`config.mk`:
```
export PLATFORM = asap7
export DESIGN_NAME = display_page_scheduler_flat
export DESIGN_NICKNAME = d
export VERILOG_FILES = /design/src/rtl/display_page_scheduler_if.sv /design/src/rtl/display_page_scheduler.sv /design/src/flat_wrapper.sv
export SDC_FILE = /design/constraint.sdc
export NUM_CORES = 1
export LEC_CHECK = 0
export ABC_AREA = 1
export BUFFER_PORTS_ARGS = -buffer_cell BUFx2_ASAP7_75t_R
export CAP_MARGIN = 30
export CORE_UTILIZATION = 63
export CORNER = TC
export CTS_CLUSTER_DIAMETER = 5
export CTS_CLUSTER_SIZE = 10
export DETAILED_ROUTE_END_ITERATION = 7
export GPL_TIMING_DRIVEN = 0
export PLACE_DENSITY_LB_ADDON = 0.2
export SLEW_MARGIN = 30
export SYNTH_ARGS = -nofsm -noshare
export SYNTH_HDL_FRONTEND = slang
export SYNTH_SLANG_ARGS = --single-unit
```
`constraint.sdc`:
```
# times in ps, capacitances in fF
create_clock -name clk -period 950 [get_ports clk]
set_input_delay 47.5 -clock clk [delete_from_list [all_inputs] [get_ports clk]]
set_output_delay 47.5 -clock clk [all_outputs]
set_load 2 [all_outputs]
```
`src/rtl/display_page_scheduler_if.sv`:
```
// Load handshake, mode controls and page outputs of the 128-bit display page scheduler.
interface display_page_scheduler_if;
  logic           ld_valid;
  logic           ld_ready;
  logic [127:0]   data_in;
  logic           auto_mode;
  logic           freeze;
  logic           btn_next;
  logic [0:15]    x;
  logic [3:0]     page_idx;
  logic           loaded;

  modport master (
    output ld_valid, data_in, auto_mode, freeze, btn_next,
    input  ld_ready, x, page_idx, loaded
  );

  modport slave (
    input  ld_valid, data_in, auto_mode, freeze, btn_next,
    output ld_ready, x, page_idx, loaded
  );
endinterface

```
`src/rtl/display_page_scheduler.sv`:
```
// Pages a 128-bit value onto the 16-bit display word, advancing on a dwell timer or debounced button.
// Define DISP_CHECKSUM_EN to add a ninth page showing the XOR of the eight data words.
module display_page_scheduler #(
  parameter int unsigned DWELL_CYCLES    = 50_000_000,
  parameter int unsigned DWELL_W         = 26,
  parameter int unsigned DEBOUNCE_CYCLES = 1_000_000,
  parameter int unsigned DEBOUNCE_W      = 20
) (
  input  logic                      clk,
  input  logic                      clr,
  display_page_scheduler_if.slave   bus
);

  // state  | meaning: IDLE = nothing loaded | SHOW = paging | FROZEN = page and loads held
  typedef enum logic [1:0] {IDLE, SHOW, FROZEN} state_t;

`ifdef DISP_CHECKSUM_EN
  localparam logic [3:0] LAST_PAGE = 4'd8;
`else
  localparam logic [3:0] LAST_PAGE = 4'd7;
`endif
  localparam logic [DWELL_W-1:0]    DWELL_TC = DWELL_W'(DWELL_CYCLES - 1);
  localparam logic [DEBOUNCE_W-1:0] DB_TC    = DEBOUNCE_W'(DEBOUNCE_CYCLES - 1);

  state_t                  state_q, state_d;
  logic [127:0]            data_q;
  logic [3:0]              page_q, page_d;
  logic [DWELL_W-1:0]      dwell_q, dwell_d;
  logic                    auto_q;
  logic                    loaded_q;
  logic [15:0]             x_q, word;
  logic                    sync1_q, sync2_q;
  logic [DEBOUNCE_W-1:0]   db_cnt_q;
  logic                    db_last_q, db_acc_q;
  logic                    ld_ready;
  logic                    load, step, advance, dwell_run, db_stable, db_tc;

  always_ff @(posedge clk or posedge clr) begin
    if (clr) state_q <= IDLE;
    else     state_q <= state_d;
  end

  always_comb begin
    state_d = state_q;
    case (state_q)
      IDLE:    if (load)        state_d = SHOW;
      SHOW:    if (bus.freeze)  state_d = FROZEN;
      FROZEN:  if (!bus.freeze) state_d = SHOW;
      default:                  state_d = IDLE;
    endcase
  end

  always_comb begin
    ld_ready = (state_q != FROZEN);
  end

  assign load = bus.ld_valid && ld_ready;

  // Step fires on the first cycle a stable high level is accepted; holding the button gives no more.
  assign db_stable = (sync2_q == db_last_q);
  assign db_tc     = (db_cnt_q == DB_TC);
  assign step      = db_stable && db_tc && db_last_q && !db_acc_q;

  always_ff @(posedge clk or posedge clr) begin
    if (clr) begin
      sync1_q   <= 1'b0;
      sync2_q   <= 1'b0;
      db_cnt_q  <= '0;
      db_last_q <= 1'b0;
      db_acc_q  <= 1'b0;
    end else begin
      sync1_q <= bus.btn_next;
      sync2_q <= sync1_q;
      if (!db_stable) begin
        db_last_q <= sync2_q;
        db_cnt_q  <= '0;
      end else if (!db_tc) begin
        db_cnt_q  <= db_cnt_q + DEBOUNCE_W'(1);
      end else begin
        db_acc_q  <= db_last_q;
      end
    end
  end

  // Dwell only runs while showing in a settled auto mode; every other case parks it at zero.
  assign dwell_run = (state_q == SHOW) && !bus.freeze && bus.auto_mode && auto_q;
  assign advance   = (state_q == SHOW) && !bus.freeze && !load &&
                     (bus.auto_mode ? (dwell_run && dwell_q == DWELL_TC) : step);

  always_comb begin
    dwell_d = '0;
    if (!load && dwell_run && dwell_q != DWELL_TC)
      dwell_d = dwell_q + DWELL_W'(1);
  end

  always_comb begin
    page_d = page_q;
    if (load)
      page_d = 4'd0;
    else if (advance)
      page_d = (page_q == LAST_PAGE) ? 4'd0 : page_q + 4'd1;
  end

  always_comb begin
    word = data_q[{~page_q[2:0], 4'b0000} +: 16];
`ifdef DISP_CHECKSUM_EN
    if (page_q[3]) begin
      word = 16'h0000;
      for (int i = 0; i < 8; i++)
        word = word ^ data_q[16*i +: 16];
    end
`endif
  end

  always_ff @(posedge clk or posedge clr) begin
    if (clr) begin
      data_q   <= '0;
      page_q   <= 4'd0;
      dwell_q  <= '0;
      auto_q   <= 1'b0;
      loaded_q <= 1'b0;
      x_q      <= 16'h0000;
    end else begin
      if (load) begin
        data_q   <= bus.data_in;
        loaded_q <= 1'b1;
      end
      page_q  <= page_d;
      dwell_q <= dwell_d;
      auto_q  <= bus.auto_mode;
      x_q     <= word;
    end
  end

  assign bus.ld_ready = ld_ready;
  assign bus.x        = x_q;
  assign bus.page_idx = page_q;
  assign bus.loaded   = loaded_q;

endmodule

```
`src/flat_wrapper.sv`:
```
// flat-port wrapper written by rule: the top's interface ports become plain ports
module display_page_scheduler_flat 
#(
  parameter int unsigned DWELL_CYCLES    = 50_000_000,
  parameter int unsigned DWELL_W         = 26,
  parameter int unsigned DEBOUNCE_CYCLES = 1_000_000,
  parameter int unsigned DEBOUNCE_W      = 20
)
  (clk, clr, bus_ld_valid, bus_data_in, bus_auto_mode, bus_freeze, bus_btn_next, bus_ld_ready, bus_x, bus_page_idx, bus_loaded);
  display_page_scheduler_if bus_i ();
  input  logic clk;
  input  logic clr;
  input wire logic [$bits(bus_i.ld_valid)-1:0] bus_ld_valid;
  input wire logic [$bits(bus_i.data_in)-1:0] bus_data_in;
  input wire logic [$bits(bus_i.auto_mode)-1:0] bus_auto_mode;
  input wire logic [$bits(bus_i.freeze)-1:0] bus_freeze;
  input wire logic [$bits(bus_i.btn_next)-1:0] bus_btn_next;
  output wire logic [$bits(bus_i.ld_ready)-1:0] bus_ld_ready;
  output wire logic [$bits(bus_i.x)-1:0] bus_x;
  output wire logic [$bits(bus_i.page_idx)-1:0] bus_page_idx;
  output wire logic [$bits(bus_i.loaded)-1:0] bus_loaded;
  assign bus_i.ld_valid = bus_ld_valid;
  assign bus_i.data_in = bus_data_in;
  assign bus_i.auto_mode = bus_auto_mode;
  assign bus_i.freeze = bus_freeze;
  assign bus_i.btn_next = bus_btn_next;
  assign bus_ld_ready = bus_i.ld_ready;
  assign bus_x = bus_i.x;
  assign bus_page_idx = bus_i.page_idx;
  assign bus_loaded = bus_i.loaded;
  display_page_scheduler #(.DWELL_CYCLES(DWELL_CYCLES), .DWELL_W(DWELL_W), .DEBOUNCE_CYCLES(DEBOUNCE_CYCLES), .DEBOUNCE_W(DEBOUNCE_W)) u_core (.clk(clk), .clr(clr), .bus(bus_i));
endmodule
```
# After elaboration in Yosys (flattened, before gate mapping)
# Index checks and enable logic that the tools add are counted.
# totals
reg_bits,202
in_bits,134
output_inout_bits,22
word_cells,59
# classes
add_sub_neg,3
n_eq_ne,12
shift,1
muxes,11
bitwise_logic,1
reduce_logical,19
# ops
op,count
$shiftx A128 B8 Y16,1
$mux W20,2
$add A26 B1 Y26 const B,1
$eq A26 B26 Y1 const B,1
$mux W26,1
$ne A26 B26 Y1 const B,1
$add A20 B1 Y20 const B,1
$eq A20 B20 Y1 const B,1
$logic_and A1 B1 Y1,12
$mux W4,3
$ne A2 B2 Y1 const B,4
$mux W2,3
$pmux W2 S3,1
$add A4 B1 Y4 const B,1
$eq A4 B3 Y1 const B,1
$logic_not A1 Y1,3
$not A3 Y3,1
$reduce_and A3 Y1,1
$eq A2 B1 Y1 const B,1
$eq A2 B2 Y1 const B,1
$logic_not A2 Y1,1
$ne A2 B1 Y1 const B,1
$reduce_and A2 Y1,1
$reduce_bool A2 Y1,1
other kinds (2),2

# Depth between registers and ports, before layout
# Gate-level depths: netlist (run 1).
# depth
ltp_word,9
depth_mapped,10
mapped_depth_nobuf,9

# Least setup slack after synthesis (run 1)
# OpenSTA, ideal clock, no wires.
# synth_timing
kind,register to register
start,register u_core.dwell_q[0]
end,register u_core.dwell_q[25]
setup_ps,21.7
arrival_ps,255.4
t_required_ps,928.3
path_slack_ps,672.9
path_stages_with_launch,10
n_path_buf,0
synth_period_minus_slack_ps,277.1
cell_sequence,DFFASRHQNx1 -> NOR2x2 -> NAND2x2 -> NOR2x2 -> AND3x2 -> NAND2x2 -> INVx2 -> NAND2x2 -> AND2x2 -> NOR2x2
# synth_via
elab_chain_cells,3
word_cells_on_any_way,4
classes_between,add/sub: 1; eq/ne: 1; mux: 1; reduce/logical: 1
# synth_lines
item,line_no,rtl
from (decl),display_page_scheduler.sv:28,"logic [DWELL_W-1:0] dwell_q, dwell_d;"
from (signal assigned),display_page_scheduler.sv:129,dwell_q <= dwell_d;
"parallel branches: the longest is 2 deep, another holds $add A26 B1 Y26",-,
$mux W26 *,display_page_scheduler.sv:92,if (!load && dwell_run && dwell_q != DWELL_TC)
named net u_core.dwell_d[25],display_page_scheduler.sv:28,
# Mark *: on every way through the listed nets, which the timed path passes.
# A chain may end at the register's enable or synchronous reset.

# Final worst setup path (run 1)
# layout_timing
start,"register u_core.page_q[0], in the netlist u_core.bus.page_idx[0]"
end,output port bus_page_idx[0]
# layout_rtl
item,line_no,rtl
from (decl),display_page_scheduler.sv:27,"logic [3:0] page_q, page_d;"
from (signal assigned),display_page_scheduler.sv:128,page_q <= page_d;
to (decl),flat_wrapper.sv:20,output wire logic [$bits(bus_i.page_idx)-1:0] bus_page_idx;
# No word-level cell between the ends.

==> summary.md, run 1 <==
| Metric | Value |
|---|---|
| Outcome | `complete, no violations` |
| ANT cells | `0` |
| List of most frequent post-synthesis cells | `AO21x1 (307), DFFASRHQNx1 (202), NOR2x1 (166), INVx1 (90), NAND2x1 (75)` |
| Via count | `approximately 14000` |
| R2R Setup Slk | `609 ps` |
| Post-synth top flop | `DFFASRHQNx1` |
| Pwr dens | `3870 nW/um^2` |
| Cell variety after synth | `31` |
| # DRC | `0` |
| Async SR Flop Fraction | `1.00` |
| Full die area | `roughly 300 um^2` |
| WS Path Type | `reg -> out` |
| First-pass GRT wire length | `6.94 mm` |
| Cell Chain, Critical Path | `INVx1 > BUFx2 > BUFx2 > BUFx2` |
| Worst EP required | `about 900 ps` |
| RR Endpoint | `u_core.data_q[19]` |
| GRT Total Usage | `0.181` |
| Post-synth top area share | `0.505` |
| Register area share after synthesis | `0.505` |
| Vias per inst | `roughly 7.3` |
| Hold Violations, Final | `0` |
| CP Launch Type | `register` |
| Cts repair resizes | `0` |
| Most used cell, CP | `BUFx2` |
| CP top delay family | `buffers and inverters` |
| Max frequency | `about 2600 MHz` |
| Power, Total | `approximately 0.8 mW` |
| Final net count | `roughly 2000` |
| Die Y | `17.5 um` |
| DRT iter0 DRCs | `approximately 380` |
| Number of synthesized register bits | `202` |
| Minimum clock period | `around 380 ps` |
| Drt pass-1 iters | `4` |
| Mapped Area | `152 um^2` |
| Slowest CP cell | `DFFASRHQNx1` |
| Setup Viol. Count Final | `0` |
| Clock slew at reported path FFs | `between 15 and 20 ps` |
| Vias in the first global route | `~13000` |
| Total core area | `around 240 um^2` |
| I/O pin cnt | `approximately 160` |
| Dpl hpwl | `roughly 2.5 mm` |
| Reg-to-Reg Start | `u_core.state_q[0]` |
| Total negative slack | `0 ps` |
| Least-Margin Pin Slew | `83.1 ps` |
| Syn-to-layout area delta | `40.3%` |
| Proportion of layout cells with a drive suffix above 1 | `0.387` |
| I/O Buffers | `around 150` |
| Remaining global-route overflow | `0` |
| Worst setup EP type | `output port` |
| Syn avg cell area | `roughly 0.14 um^2` |
| Max-slew violation count | `0` |
| Yosys top cell by area | `DFFASRHQNx1` |
| Cells after synthesis | `between 1000 and 1500` |
| Number of fill cells in the layout | `between 700 and 800` |
| Worst Path Arrival | `approximately 330 ps` |
| Root Driver | `BUFx4` |
| Clock sink count | `~200` |
| Hold_ws | `between 3 and 4 ps` |
| Worst hold-check path type | `in -> async` |
| Largest net degree at the start of global routing | `44` |
| Cell with the most instances after synthesis | `AO21x1` |
| VDD IR max | `2.65 mV` |
| Setup Skew | `approximately 11 ps` |
| Critical path's largest stage delay | `between 70 and 80 ps` |
| Buf+Inv Stages, Crit Path | `4` |
| Max-cap violations | `0` |
| Static Leakage | `about 150 nW` |
| RSZ-0062 raised after global routing | `no` |
| TritonCTS clock tree | `built` |
| Gpl congestion | `0.591` |
| DIE WIDTH | `roughly 18 um` |
| TritonCTS Buffers | `30` |
| Worst-path maximum fanout | `10` |
| Drt total wl | `4.96 mm` |
| Reg2Reg Depth | `9` |
| Row cnt | `57` |
| CTS max path bufs | `3` |
| Drt wl/cell | `2.51 um` |
| Tcrit/Tclk final | `0.397` |
| Post-route ant nets | `0` |
| Worst skew pair latency | `107 ps` |
| Worst rel slew slack | `0.740` |
| Top post-synthesis cells by area | `DFFASRHQNx1 (51%), AO21x1 (18%), NOR2x1 (9.6%)` |
| Final core utilization | `0.894` |
| CTS H-tree lvls | `1` |
| Yosys warns | `1` |
| Initial core utilization | `0.637` |
| Setup Buffers After CTS | `0` |
## cell usage in the layout, fill, tap and decap left out, drive strengths merged, types with 2 or more instances in the layout
| master | n |
|---|---|
| NOR3 | 9 |
| OA21 | 8 |
| INV | 105 |
| AND3 | 53 |
| AOI21 | 12 |
| OR4 | 3 |
| TIEHI | 202 |
| NAND3 | 8 |
| OR3 | 3 |
| AO21 | 307 |
| XNOR2 | 2 |
| AND2 | 24 |
| NAND2 | 78 |
| NOR2 | 172 |
| DFFASRHQN | 202 |
| XOR2 | 8 |
| AND5 | 2 |
| AND4 | 5 |
| OAI21 | 12 |
| BUF | 645 |
## layer usage
| layer | wire length [um] | track usage | up-vias |
|---|---|---|---|
| M1 | - | - | 4846 |
| M7 | 0 | 0 | - |
| M6 | 0 | 0 | 0 |
| M2 | 1210 | 0.372 | 7384 |
| M4 | 853 | 0.0499 | 282 |
| M5 | 275 | 0.0623 | 0 |
| M3 | 2620 | 0.403 | 1913 |
## report_power, final
| group | internal, mW | switching [mW] | total, mW |
|---|---|---|---|
| clock network | 0.134 | 0.110 | 0.243 |
| logic | 0.134 | 0.127 | 0.261 |
| registers | 0.274 | 0.0439 | 0.318 |
| total | 0.541 | 0.280 | 0.822 |
## registers in the layout, summed over array words and instances, names as in the netlist
signal and cells:
u_core.auto_q 1, u_core.bus.loaded 1, u_core.bus.page_idx 4, u_core.bus.x 16, u_core.data_q 128, u_core.db_acc_q 1
u_core.db_cnt_q 20, u_core.db_last_q 1, u_core.dwell_q 26, u_core.state_q 2, u_core.sync1_q 1, u_core.sync2_q 1
## worst reg2reg max path, stage delays in order (launching register included)
cell         delay [ps]
DFFASRHQNx1          74
INVx2                23
NOR2x2               19
INVx3                23
AND2x4               29
BUFx3                31
BUFx3                38
BUFx3                39
AO21x1               29
BUFx2                21
## per-stage QoR
| step | instance area, um^2 | worst slack (ps) | instances |
|---|---|---|---|
| after detailed placement | 177 | 649 | 1540 |
| after global routing | 213 | 565 | 1976 |
| after floorplan | 160 | 349 | 1267 |
| after CTS | 208 | 587 | 1908 |
| final | 213 | 572 | 1976 |
| after global placement | 175 | 190 | 1535 |
## timing repair
| action | 4_1_cts | 5_1_grt |
|---|---|---|
| endpoints found under the hold margin | 177 | 36 |
| setup endpoints to repair | 0 | 0 |
| hold buffers | 319 | 68 |
## worst max path at each step
stage          slack [ps]                  to  cells past startpoint              startpoint
3_5_place_dp          649  u_core.dwell_q[12]                      7       u_core.dwell_q[0]
5_1_grt               565     bus_page_idx[0]                      4  u_core.bus.page_idx[0]
2_1_floorplan         349       u_core.auto_q                      1                     clr
6_report              572     bus_page_idx[0]                      4  u_core.bus.page_idx[0]
3_3_place_gp          190    u_core.db_last_q                      2                     clr
4_1_cts               587     bus_page_idx[0]                      4  u_core.bus.page_idx[0]
## layout make-up
cell class	count	area [um^2]	area share
flip-flops and latches	202	76.6	0.360
multi-input cells	707	66.0	0.310
repair buffers	546	41.4	0.195
tie cells	202	8.84	0.0416
clock buffers	38	6.34	0.0298
plain buffers	61	4.64	0.0218
inverters	95	4.32	0.0203
well taps	114	3.32	0.0156
clock inverters	11	1.17	0.00549
## logic make-up (layout without fill, tap and decap cells)
logic type	count (synthesis)	in the layout	share of synthesized area
other	1	202	0.000289
AO/OA/AOI/OAI	339	339	0.201
buffers and inverters	156	751	0.0588
XOR/XNOR	10	10	0.0106
AND/OR/NAND/NOR	358	358	0.224
flip-flops	202	202	0.505
Power figures use the tool's default switching activity.
==> inputs of run 2 (changes only) <==
- ABC_AREA: 1 -> 0
- CORE_UTILIZATION: 63 -> 58
- clock period: 950 -> 350 ps (I/O delays scaled with it)
==> summary.md, run 2 <==
| Metric | Value |
|---|---|
| Worst Hold Launch | `bus_data_in[89]` |
| Worst Path Arrival | `437 ps (+107 ps)` |
| Vias in the first global route | `11500 (-12%)` |
| Syn avg cell area | `0.152 um^2 (+6.8%)` |
| Most frequent cells in the layout | `BUFx2 (748), DFFASRHQNx1 (202), TIEHIx1 (202)` |
| Static Leakage | `164 nW (+8.6%)` |
| I/O pin cnt | `156 (unchanged)` |
| CTS H-tree lvls | `1 (unchanged)` |
| Setup Skew | `7.76 ps (-3.67 ps)` |
| Post-synth top flop | `DFFASRHQNx1` |
| Clock slew at reported path FFs | `17 ps (about the same)` |
| List of most frequent post-synthesis cells | `DFFASRHQNx1 (202), NAND2x1 (153), OA21x2 (145), INVx1 (81), OR2x2 (77)` |
| Minimum clock period | `about 350 ps` |
| Hold Violations, Final | `0 (unchanged)` |
| Largest register by flop count | `u_core.data_q` |
| Tcrit/Tclk final | `1.01` |
| M3 WL | `2.48 mm (-5.2%)` |
| Gpl congestion | `0.571 (-3.5%)` |
| Full die area | `314 um^2 (+2.4%)` |
| Drt pass-1 iters | `5 (+1)` |
| Vias per inst | `6.87 (-5.9%)` |
| Worst skew pair latency | `104 ps (-4 ps)` |
| Clock sink count | `202 (unchanged)` |
| Post-route ant nets | `0 (unchanged)` |
| WS Path Type | `reg -> reg` |
| Register area share after synthesis | `0.534 (+0.0288)` |
| Die Y | `17.7 um (+1.2%)` |
| I/O Buffers | `155 (+0.65%)` |
| ANT cells | `0 (unchanged)` |
| Endpoint of the worst hold path | `u_core.data_q[89]` |
| VDD IR max | `5.97 mV (+120%)` |
| # DRC | `0 (unchanged)` |
| WL M4 | `663 um (-22%)` |
| Proportion of layout cells with a drive suffix above 1 | `0.588 (+0.201)` |
| Via count | `13800 (-4.0%)` |
| Register share of total power | `0.360 (-0.027)` |
| TritonCTS clock tree | `built` |
| Cell variety after synth | `24 (-23%)` |
| Mapped Area | `143 um^2 (-5.4%)` |
| Syn-to-layout area delta | `50.9%` |
| Area of the multi-input gates | `59.0 um^2 (-11%)` |
| Least-Margin Pin Slew | `175 ps (+92.0 ps)` |
| Worst setup EP type | `register` |
| Reg-to-Reg Start | `u_core.dwell_q[2]` |
| Top flop regs | `u_core.data_q x128, u_core.dwell_q x26, u_core.db_cnt_q x20` |
| Initial core utilization | `0.595 (-0.0427)` |
| Max-slew violation count | `0 (unchanged)` |
| P_sw | `0.759 mW (+170%)` |
| Remaining global-route overflow | `0 (unchanged)` |
| Yosys warns | `1 (unchanged)` |
| Final net count | `2017 (+1.9%)` |
| Max frequency | `about 2800 MHz` |
| Gate power share | `0.343 (+0.025)` |
| Async SR Flop Fraction | `1.00 (unchanged)` |
| Setup Viol. Count Final | `1 (+1)` |
| Register area | `76.6 um^2 (unchanged)` |
| Top post-synthesis cells by area | `DFFASRHQNx1 (53%), OA21x2 (10%), NAND2x1 (9.3%)` |
| Yosys top cell by area | `DFFASRHQNx1` |
| Failing checks | `negative setup slack` |
| Dpl hpwl | `2.33 mm (-8.3%)` |
| DIE WIDTH | `17.7 um (+1.2%)` |
| Number of fill cells in the layout | `708 (unchanged)` |
| RSZ-0062 raised after global routing | `yes` |
| Root Driver | `BUFx4` |
| Worst rel slew slack | `0.453 (-0.287)` |
| Max-cap violations | `0 (unchanged)` |
| Net Sw Frac | `0.312 (-0.0295)` |
| Number of synthesized register bits | `202 (unchanged)` |
| Placed standard-cell area | `168 um^2 (-5.2%)` |
| Pwr dens | `11300 nW/um^2 (+190%)` |
| DRT iter0 DRCs | `403 (+6.9%)` |
| Post-synth top area share | `0.534 (+0.0288)` |
| Most common cell after layout, fill and taps aside | `BUFx2` |
| GRT Total Usage | `0.138 (-0.0432)` |
| Drt wl/cell | `2.30 um (-8.1%)` |
| Worst EP required | `434 ps (-468 ps)` |
| Total core area | `241 um^2 (+1.4%)` |
| Max reg flops | `128 (unchanged)` |
| Routed length on M2 | `1.21 mm (-0.58%)` |
| R2R Setup Slk | `-3 ps (-612 ps)` |
| CP Launch Type | `register` |
| First-pass GRT wire length | `5.69 mm (-18%)` |
| TritonCTS Buffers | `30 (unchanged)` |
| Final worst slack | `-2.94 ps (-575 ps)` |
| Cell with the most instances after synthesis | `DFFASRHQNx1` |
| Worst hold path cell count | `6` |
| Drt total wl | `4.64 mm (-6.3%)` |
| Fin area | `216 um^2 (+1.7%)` |
| Largest net degree at the start of global routing | `80 (+82%)` |
| CTS max path bufs | `3 (unchanged)` |
| Worst hold-check path type | `in -> reg` |
| Cells after synthesis | `944 (-11%)` |
| Worst-path maximum fanout | `4 (-6)` |
| Outcome | `finished, violations left` |
| Row cnt | `57 (unchanged)` |
| RR Endpoint | `u_core.dwell_q[23]` |
| Clock Power Share | `0.297 (about the same)` |
| Reg2Reg Depth | `6 (-3)` |
| Total negative slack | `-2.94 ps (-2.94 ps)` |
| Int Pwr | `1.68 mW (+210%)` |
run 2: power by group through the flow:
stage                     Clock [mW]  Combinational (mW)  Sequential, mW
final                          0.724               0.836           0.876
after global routing           0.742               0.856           0.881
after CTS                      0.708               0.712           0.866
after detailed placement           0               0.578           0.877
after global placement             0               0.569           0.879
after floorplan                    0               0.474           0.865
run 2: metrics by stage:
stage          hold WS [ps]  utilization  worst slack, ps  power, mW  instances
5_1_grt               0.429        0.897            -8.86       2.48       2015
2_1_floorplan          7.12            -            -30.4       1.34       1145
6_report               4.06        0.897            -2.94       2.44       2015
4_1_cts               -61.7        0.824            -13.5       2.29       1774
3_3_place_gp           23.1        0.692            -50.5       1.45       1414
3_5_place_dp           23.6        0.696            -51.0       1.46       1416
run 2: cell families after synthesis:
kind of cell	count (synthesis)	share of synthesized area
compound gates	250	0.185
xor+xnor	13	0.0145
flops	202	0.534
buf+inv	138	0.0538
simple gates	340	0.212
other cells	1	0.000305
run 2: layout make-up:
cell class / count / share of cell area
Tap cell: 114 / 0.0154
Multi-Input combinational cell: 603 / 0.273
Inverter: 81 / 0.0169
Clock inverter: 7 / 0.00297
Timing Repair Buffer: 707 / 0.243
Buffer: 56 / 0.0189
Clock buffer: 43 / 0.0353
Sequential cell: 202 / 0.354
Tie cell: 202 / 0.0409
run 2: timing repair:
item	in CTS	in global routing
setup buffers	10	3
resized for setup	1	0
setup endpoints to repair	8	5
hold buffers	298	239
hold endpoints to repair	341	136
pin swaps	8	5
run 2: per-layer routing:
layer  vias up  track usage  share of wire
M2        7188        0.304           0.26
M5           2       0.0422          0.062
M7           -            0              0
M3        1591        0.299           0.53
M1        4804            -              -
M6           0            0        0.00022
M4         261       0.0294           0.14
run 2: how the worst max path moves through the flow:
stage | start | end | slack [ps]
global placement | u_core.dwell_q[0] | u_core.dwell_q[23] | -50
finish | u_core.dwell_q[2] | u_core.dwell_q[23] | -3
floorplan | u_core.dwell_q[0] | u_core.dwell_q[23] | -30
CTS | u_core.dwell_q[2] | u_core.dwell_q[23] | -13
global route | u_core.dwell_q[2] | u_core.dwell_q[23] | -9
detailed placement | u_core.dwell_q[0] | u_core.dwell_q[23] | -51
run 2: worst max-delay path, cell delays in order (launching register included):
cell,delay [ps]
DFFASRHQNx1,69
OR5x1,52
OR4x2,52
OR5x1,60
OR4x1,44
XOR2x2,38
AND2x4,18
==> inputs of run 3 (changes only) <==
- CAP_MARGIN: 30 -> 20
- CORE_UTILIZATION: 58 -> 55
==> summary.md, run 3 (synthesis results as in run 2) <==
| Metric | Value |
|---|---|
| # DRC | `0 (unchanged)` |
| Drt pass-1 iters | `4 (-1)` |
| Power, Total | `2.42 mW (-0.68%)` |
| Max-slew violation count | `0 (unchanged)` |
| Worst-path maximum fanout | `4 (unchanged)` |
| Worst setup EP type | `register` |
| I/O pin cnt | `156 (unchanged)` |
| Setup crit start | `u_core.dwell_q[4]` |
| TritonCTS Buffers | `34 (+13%)` |
| Failing checks | `negative setup slack` |
| Worst Path Arrival | `425 ps (-12 ps)` |
| Largest register by flop count | `u_core.data_q` |
| Worst EP required | `423 ps (-11 ps)` |
| Syn-to-layout area delta | `51.1%` |
| I/O Buffers | `155 (unchanged)` |
| Least-Margin Pin Slew | `155 ps (-19.6 ps)` |
| WS Path Type | `reg -> reg` |
| Buf+Inv Stages, Crit Path | `0 (unchanged)` |
| Cell Chain, Critical Path | `OR5x1 > OR4x2 > OR5x1 > OR4x1 > XOR2x2 > AND2x4` |
| Drt wl/cell | `2.10 um (-8.9%)` |
| Drt total wl | `4.25 mm (-8.4%)` |
| Placed cell count | `1420 (+0.28%)` |
| Vias per inst | `6.63 (-3.5%)` |
| Critical path's largest stage delay | `61 ps (-7 ps)` |
| CTS H-tree lvls | `2 (+1)` |
| Outcome | `finished, violations left` |
| Root Driver | `BUFx4` |
| VDD IR max | `9.32 mV (+56%)` |
| Register share of total power | `0.360 (about the same)` |
| Hold Violations, Final | `0 (unchanged)` |
| Gpl congestion | `0.565 (-1.1%)` |
| Fin area | `217 um^2 (+0.16%)` |
| Full die area | `329 um^2 (+4.8%)` |
| Static Leakage | `164 nW (+0.16%)` |
| Most used cell, CP | `OR5x1` |
| M3 WL | `2.24 mm (-9.8%)` |
| TritonCTS clock tree | `built` |
| WL M4 | `592 um (-11%)` |
| Int Pwr | `1.67 mW (-0.60%)` |
| Final net count | `2019 (+0.099%)` |
| Max frequency | `2850 MHz (+0.48%)` |
| Clock slew at reported path FFs | `17 ps (about the same)` |
| RR Endpoint | `u_core.dwell_q[23]` |
| Reg-to-Reg Start | `u_core.dwell_q[4]` |
| CP Launch Type | `register` |
| First-pass GRT wire length | `5.59 mm (-1.8%)` |
| Number of fill cells in the layout | `942 (+33%)` |
| Placed standard-cell area | `168 um^2 (about the same)` |
| Top flop regs | `u_core.data_q x128, u_core.dwell_q x26, u_core.db_cnt_q x20` |
| R2R Setup Slk | `-1 ps (+2 ps)` |
| Minimum clock period | `351 ps (-1.69 ps)` |
| P_sw | `0.753 mW (-0.85%)` |
| WP depth | `6 (unchanged)` |
| Total core area | `256 um^2 (+6.4%)` |
| Worst hold-check path type | `in -> async` |
| Remaining global-route overflow | `0 (unchanged)` |
| CP top delay family | `simple AND/OR/NAND/NOR gates` |
| Worst rel slew slack | `0.514 (+0.0613)` |
| Die Y | `18.1 um (+2.4%)` |
| Clock sink count | `202 (unchanged)` |
| Max-cap violations | `0 (unchanged)` |
| Clock Power Share | `0.300 (+0.003)` |
| CTS max path bufs | `3 (unchanged)` |
| Setup Viol. Count Final | `1 (unchanged)` |
| Final worst slack | `-1.25 ps (+1.69 ps)` |
| Max reg flops | `128 (unchanged)` |
| ANT cells | `0 (unchanged)` |
| Net Sw Frac | `0.311 (-0.000539)` |
| DRT iter0 DRCs | `250 (-38%)` |
| Tcrit/Tclk final | `1.00 (-0.00483)` |
| DIE WIDTH | `18.1 um (+2.4%)` |
| Fin cells | `2025 (+0.50%)` |
| Post-route ant nets | `0 (unchanged)` |
| Worst Setup Slack post-DPL | `-49.7 ps (+1.32 ps)` |
| Slowest CP cell | `OR5x1` |
| Dpl hpwl | `2.37 mm (+1.4%)` |
| Proportion of layout cells with a drive suffix above 1 | `0.589 (+0.00130)` |
| Reg2Reg Depth | `6 (unchanged)` |
| Pwr dens | `11200 nW/um^2 (-0.84%)` |
| Worst skew pair latency | `95 ps (-9 ps)` |
| Most frequent cells in the layout | `BUFx2 (742), DFFASRHQNx1 (202), TIEHIx1 (202)` |
| Row cnt | `59 (+3.5%)` |
| Setup crit end | `u_core.dwell_q[23]` |
| Initial core utilization | `0.559 (-0.0356)` |
| Routed length on M2 | `1.19 mm (-1.5%)` |
| Via count | `13400 (-3.0%)` |
| RSZ-0062 raised after global routing | `yes` |
| Vias in the first global route | `11400 (-0.25%)` |
| Most common cell after layout, fill and taps aside | `BUFx2` |
| Largest net degree at the start of global routing | `76 (-5.0%)` |
| Gate power share | `0.339 (-0.004)` |
| GRT Total Usage | `0.133 (-0.00512)` |
| Setup Skew | `8.43 ps (+0.673 ps)` |
run 3: repair_timing:
item                                   4_1_cts  5_1_grt
pin swaps                                    8        5
resized for setup                            1        0
setup endpoints to repair                    8        4
endpoints found under the hold margin      242      131
hold buffers                               300      232
setup buffers                               14        2
run 3: power groups by stage:
stage	clock network (mW)	registers (mW)	logic [mW]
finish	0.727	0.872	0.821
global route	0.747	0.877	0.848
CTS	0.718	0.866	0.717
detailed placement	0	0.877	0.580
global placement	0	0.880	0.570
floorplan	0	0.865	0.474
run 3: stage by stage:
stage | TNS [ps] | hold WS, ps | util
CTS | -8.06 | -51.1 | 0.779
global placement | -5424 | 23.1 | 0.651
finish | -1.25 | 8.04 | 0.845
detailed placement | -166 | 23.2 | 0.655
global route | -5.75 | 6.16 | 0.845
floorplan | -60.6 | 7.12 | -
run 3: cell type report:
type / count / area (um^2) / area share
Tap cell: 118 / 3.44 / 0.0159
Buffer: 56 / 4.10 / 0.0189
Clock buffer: 44 / 7.38 / 0.0341
Inverter: 81 / 3.65 / 0.0168
Tie cell: 202 / 8.84 / 0.0408
Multi-Input combinational cell: 603 / 59.0 / 0.273
Clock inverter: 14 / 1.22 / 0.00565
Sequential cell: 202 / 76.6 / 0.354
Timing Repair Buffer: 705 / 52.4 / 0.242
run 3: per-layer routing:
layer	vias up	track usage	part of all wire
M4	213	0.0344	0.14
M6	0	0	0
M2	7061	0.294	0.28
M7	-	0	0
M5	0	0.0372	0.055
M1	4812	-	-
M3	1348	0.286	0.53
run 3: worst min path at each step:
| stage | start | end | slack (ps) |
|---|---|---|---|
| global route | bus_freeze | u_core.state_q[0] | 6 |
| detailed placement | bus_btn_next | u_core.sync1_q | 23 |
| global placement | bus_btn_next | u_core.sync1_q | 23 |
| finish | clr | u_core.data_q[102] | 8 |
| floorplan | bus_auto_mode | u_core.auto_q | 7 |
| CTS | bus_data_in[106] | u_core.data_q[106] | -51 |
run 3: worst reg2reg max path, delay by kind of cell, from the launching register on:
| family | cells | stage delay [ps] |
|---|---|---|
| flip-flops | 1 | 61 |
| AND/OR/NAND/NOR | 5 | 234 |
| XOR/XNOR | 1 | 38 |
